File: config.mk
export PLATFORM = asap7
export DESIGN_NAME = wr_chk_chan
export DESIGN_NICKNAME = d
export VERILOG_FILES = /design/src/rtl/wr_chk_pkg.sv /design/src/rtl/wr_chk_chan.sv
export SDC_FILE = /design/constraint.sdc
export NUM_CORES = 1
export LEC_CHECK = 0
export ABC_CLOCK_PERIOD_IN_PS = 630
export BUFFER_PORTS_ARGS = -buffer_cell BUFx2_ASAP7_75t_R
export CORE_AREA = 1 1 5.5 5.7
export CORNER = TC
export CTS_CLUSTER_SIZE = 40
export DETAILED_ROUTE_END_ITERATION = 16
export DIE_AREA = 0 0 6.5 6.7
export PLACE_DENSITY_LB_ADDON = 0.1
export SYNTH_ARGS = -nofsm -noshare
export SYNTH_HDL_FRONTEND = slang
export SYNTH_SLANG_ARGS = --single-unit
File: constraint.sdc
# times in ps, capacitances in fF
create_clock -name clk -period 630 [get_ports clk]
set_input_delay 126 -clock clk [delete_from_list [all_inputs] [get_ports clk]]
set_output_delay 126 -clock clk [all_outputs]
set_load 2 [all_outputs]
File: src/rtl/wr_chk_pkg.sv
`default_nettype none
// +------------------------------------------------------------------+
// | wr_chk_pkg: shared types and parameter limits for wr_en_checker   |
// | Rev 1.0                                                           |
// +------------------------------------------------------------------+
package wr_chk_pkg;

  typedef enum logic [0:0] {
    CLEAN = 1'b0,
    FAULT = 1'b1
  } chan_state_e;

  localparam int C_NUM_CH_MIN = 1;
  localparam int C_NUM_CH_MAX = 32;
  localparam int C_CNT_W_MIN  = 2;
  localparam int C_CNT_W_MAX  = 16;
  localparam int C_WINDOW_MIN = 0;
  localparam int C_WINDOW_MAX = 255;

endpackage
`default_nettype wire

File: src/rtl/wr_chk_chan.sv
`default_nettype none
// +------------------------------------------------------------------+
// | wr_chk_chan: one channel's age tracker, fault FSM and counter     |
// | Rev 1.0                                                           |
// +------------------------------------------------------------------+
module wr_chk_chan
  import wr_chk_pkg::*;
#(
  parameter int CNT_W  = 8,
  parameter int WINDOW = 0
) (
  input  logic             clk,
  input  logic             rst_n,
  input  logic             enable,
  input  logic             write,
  input  logic             clr,
  output logic             viol,
  output logic             err_pulse,
  output logic             err_sticky,
  output logic [CNT_W-1:0] viol_cnt
);

  localparam int               AGE_W     = $clog2(WINDOW + 2);
  localparam logic [AGE_W-1:0] C_AGE_MAX = AGE_W'(WINDOW + 1);
  localparam logic [AGE_W-1:0] C_WINDOW  = AGE_W'(WINDOW);
  localparam logic [CNT_W-1:0] C_CNT_MAX = '1;

  logic [AGE_W-1:0] r_age;
  logic [CNT_W-1:0] r_cnt;
  logic             r_pulse;
  chan_state_e      r_state;
  chan_state_e      w_state_nxt;
  logic             w_viol;

  // Age resets to the expired value so no grace survives a reset.
  assign w_viol = write & ~enable & (r_age > C_WINDOW);

  always_ff @(posedge clk) begin
    if (!rst_n) begin
      r_age <= C_AGE_MAX;
    end else if (enable) begin
      r_age <= AGE_W'(1);
    end else if (r_age != C_AGE_MAX) begin
      r_age <= r_age + AGE_W'(1);
    end
  end

  always_comb begin
    w_state_nxt = r_state;
    if (clr) begin
      w_state_nxt = CLEAN;
    end
    if (w_viol) begin
      w_state_nxt = FAULT;
    end
  end

  always_ff @(posedge clk) begin
    if (!rst_n) begin
      r_state <= CLEAN;
    end else begin
      r_state <= w_state_nxt;
    end
  end

  // Clear lands before a same-cycle violation, so the count restarts at 1.
  always_ff @(posedge clk) begin
    if (!rst_n) begin
      r_cnt   <= '0;
      r_pulse <= 1'b0;
    end else begin
      r_pulse <= w_viol;
      if (clr) begin
        r_cnt <= w_viol ? CNT_W'(1) : '0;
      end else if (w_viol && (r_cnt != C_CNT_MAX)) begin
        r_cnt <= r_cnt + CNT_W'(1);
      end
    end
  end

  assign viol       = w_viol;
  assign err_pulse  = r_pulse;
  assign err_sticky = (r_state == FAULT);
  assign viol_cnt   = r_cnt;

endmodule
`default_nettype wire

== Yosys cells after proc, flatten, opt, wreduce, memory -nomap -nowiden ==
Cells that the tools add are included.

* Bits in read-only memories: 0
* Output and inout bits: 11
* Bits in writable memories: 0
* Logic and storage cells: 21
* Bits in latches: 0
* Flip-flop bits (word level): 11
* Memories: 0

* Muxes and demuxes: 5
* Div/mod/pow operators: 0
* $lt $le $gt $ge: 1
* Reductions and logical operators: 4
* Add/sub/neg operators: 2
* Equal/unequal tests: 1
* Shifts and indexed selects: 0
* Bitwise gates (word level): 4
* Multipliers: 0

{| class="wikitable"
|+ Operators with widths
! kind !! number
|-
| 8-bit 2-to-1 mux || 2
|-
| 8-bit by 1-bit adder with 8-bit output (second input constant) || 1
|-
| 8-bit inequality test (second input constant) || 1
|-
| 2-bit nonzero test || 2
|-
| 1-bit 2-to-1 mux || 3
|-
| 3-bit OR reduction || 1
|-
| 1-bit bitwise AND || 2
|-
| 1-bit NOT || 2
|-
| 1-bit adder (second input constant) || 1
|-
| 1-bit greater-than comparator (second input constant) || 1
|-
| 1-bit logical AND || 1
|}

== Longest topological paths before layout ==
* Depth in word-level cells: 6
* Gate-level depth with buffers: 5
* Gate-level depth less buffers: 4

== Least setup slack after synthesis ==
OpenSTA, ideal clock, no wires.

* Kind: in2out
* Start point: input port enable
* End point: output port viol
* Path buffers: 0
* Data required time: 504.0 ps
* Stages on the path: 2
* Arrival time: 169.4 ps
* Setup slack: 334.6 ps
* Path through: NOR2x1 > AND2x2

* Longest elaborated chain between the ends: 3

{| class="wikitable"
|+ RTL lines
! element !! RTL line !! text
|-
| start: declaration || wr_chk_chan.sv:14 || <nowiki>input logic enable,</nowiki>
|-
| 1-bit NOT || wr_chk_chan.sv:36 || <nowiki>assign w_viol = write & ~enable & (r_age > C_WINDOW);</nowiki>
|-
| 1-bit bitwise AND (2 in series) || wr_chk_chan.sv:36 ||
|-
| end: declaration || wr_chk_chan.sv:17 || <nowiki>output logic viol,</nowiki>
|}

Every way passes these cells.

== Worst setup path after layout ==
Same ends and word-level chain as after synthesis.

==> flow_metrics.py <==
metrics = {
    "status": {
        "status": "finished clean",
    },
    "detailed_routing": {
        "wl_per_cell_um": 1.32,
        "vias": 647,
        "drc": 0,
        "first_pass_iters": 2,
        "drt_iter0_markers": 8,
        "viasPerCell": 5.39,
        "m3_length_um": 70,
        "ant_nets": 0,
        "wl_m4_um": 10,
        "routed_wl_um": 158,
        "m2_length_um": 67,
    },
    "worst_setup_path": {
        "cp_max_fo": 4,
        "crit_top_cell": "BUFx2",
        "critPathLaunchType": "primary input",
        "r2r_slack_ps": 387,
        "required_ps": 504,
        "cp.arrival_ps": 210,
        "crit_chain": "BUFx2 > NOR2x1 > AND2x2 > BUFx2",
        "crit_buf_inv": 2,
        "cp_slowest_stage_delay_ps": 27,
        "end_kind": "output pin",
        "cp_slowest_cell": "AND2x2",
        "critPathKind": "primary input to output pin",
        "crit_family": "simple AND/OR/NAND/NOR gates",
    },
    "sta": {
        "setup-tns-final_ps": 0,
        "clock_skew_ps": 3.79,
        "period_share_pct": 53.4,
        "fin_crit_ps": 336,
        "setup_viol": 0,
        "fmax_ghz": 2.97,
        "worst_pin_slew_ps": 59.9,
        "timing.slew.headroom_pct": 81.3,
        "rsz0062_at_grt": "no",
        "hold_viol_final": 0,
        "final_max_slew_viol_count": 0,
    },
    "yosys": {
        "ys_types": 22,
        "synth-seq-cells": 11,
        "synthTopCellsByArea": "DFFHQNx1, INVx1, AND3x1, OA21x2, OR4x1",
        "synth_seq_area_share_pct": 38.5,
        "netlist_area_um2": 8.33,
        "avgSynthCellArea_um2": 0.122,
        "synth_fp_nets": 73,
        "synth_top_cell_by_area": "DFFHQNx1",
        "synth_top_area_share_pct": 38.5,
        "ys_warn_count": 1,
        "synthCells": 68,
    },
    "finish": {
        "nNetsFinal": 92,
        "drive_above_1_share_pct": 38.4,
        "syn2layout_area_growth_pct": 28.4,
        "finalInstanceArea_um2": 10.7,
        "antennaDiodeCount": 0,
    },
    "clock_tree": {
        "cts.clk_slew.worst_paths_ps": 22,
        "clkLatencyLatePin_ps": 42,
        "postCtsHoldBufs": 0,
        "cts_root_buf": "BUFx2",
        "postCtsSetupRepairBufs": 0,
        "clock_path_buffers": 2,
        "clock-sinks": 11,
        "cts_buffers": 3,
        "cts_tree": "done",
        "cts-resized-gates": 0,
        "h-tree-depth": 1,
    },
    "floorplanning": {
        "die_x_um": 6.50,
        "dieArea_um2": 43.6,
        "ios": 16,
        "chipHeight_um": 6.70,
        "initial_utilization_pct": 41.0,
        "coreArea_um2": 20.3,
        "rows": 17,
    },
    "placed_design": {
        "dpl.hpwl_um": 126,
        "gp_congestion": 0.476,
        "post_dp_cell_area_um2": 10.3,
        "port_buffers": 15,
    },
    "global_route": {
        "grt_pass1_vias": 649,
        "globalRouteOverflowTotal": 0,
        "grt_usage_pct": 4.98,
        "grt_start_max_net_pins": 8,
        "grt_first_pass_wirelength_um": 273,
    },
    "power_and_ir_drop": {
        "leakagePower_uw": 0.00943,
        "p_per_area_nw_per_um2": 4100,
        "ir_drop_mv": 1.70,
    },
    "hold_path": {
        "hold_class": "flop to flop",
    },
    "job": {
        "drv_cap": 0,
    },
}
-- routing by layer --
| layer | GRT usage, % | share of wire (%) | vias to the layer above |
|---|---|---|---|
| M3 | 8.82 | 44 | 31 |
| M4 | 1.75 | 6.3 | 12 |
| M5 | 3.28 | 6.3 | 0 |
| M6 | 0 | 0 | 0 |
| M1 | - | - | 268 |
| M7 | 0 | 0 | - |
| M2 | 10.8 | 42 | 336 |
-- power by group --
part | switching, uW | internal [uW] | total (uW)
clock network | 7.66 | 11.5 | 19.2
logic | 2.06 | 1.49 | 3.56
registers | 0.283 | 20.8 | 21.1
-- kinds of logic after synthesis --
group	count (synthesis)	share of synthesized area [%]
simple gates	24	28.5
buf+inv	17	10.2
compound gates	15	22.2
other cells	1	0.525
flops	11	38.5
-- final cells by class --
| class | count | area [um2] |
|---|---|---|
| inverter | 16 | 0.700 |
| fill | 120 | 9.64 |
| tap | 34 | 0.991 |
| clock buffer | 4 | 0.423 |
| timing repair buffer | 15 | 1.09 |
| sequential | 11 | 3.21 |
| multi-input combinational | 39 | 4.23 |
| tie | 1 | 0.0437 |
-- path summary, 6_finish.rpt --
check,endpoint,start,cells after the start
max,viol,enable,4
min,viol_cnt[4]$_SDFFE_PN0P_,viol_cnt[4]$_SDFFE_PN0P_,1
max reg2reg,viol_cnt[1]$_SDFFE_PN0P_,viol_cnt[0]$_SDFFE_PN0P_,4
min reg2reg,viol_cnt[4]$_SDFFE_PN0P_,viol_cnt[4]$_SDFFE_PN0P_,1
-- flip-flops by register name (all words and copies together), names as in the netlist --
register,count
err_sticky,1
r_age,1
viol_cnt,8
err_pulse,1
-- cell usage after synthesis --
cell	n
OA31x2	1
AND2x2	3
OAI21x1	1
AOI21x1	1
OA21x2	4
DFFHQNx1	11
INVx1	16
OA211x2	1
AO21x1	3
BUFx6f	1
OR4x1	3
NOR2x1	3
OR3x1	3
AND5x1	2
TIEHIx1	1
OR5x1	2
AO31x2	1
OR2x6	1
AO21x2	2
AOI211x1	1
AND3x1	6
OR4x2	1
-- cells in the final DEF, fill, tap and decap left out, types with 2 or more instances in the layout --
cell       n
OR4x1      3
AO21x2     2
BUFx2     18
NOR2x1     3
AND2x2     3
AO21x1     3
AND5x1     2
INVx1     16
OR5x1      2
AND3x1     6
DFFHQNx1  11
OR3x1      3
OA21x2     4
-- metrics by stage --
step           total power [uW]  utilization, %  hold WS (ps)  worst slack [ps]  instances
6_report                   43.8            52.6          61.2               294        120
5_1_grt                    45.0            52.6          65.9               289        120
4_1_cts                    44.0            52.6          62.3               293        120
3_5_place_dp               25.5            50.5          62.5               294        116
3_3_place_gp               25.5            50.5          62.1               295        116
2_1_floorplan              24.1               -          59.2               335         68
Power figures use the tool's default switching activity.
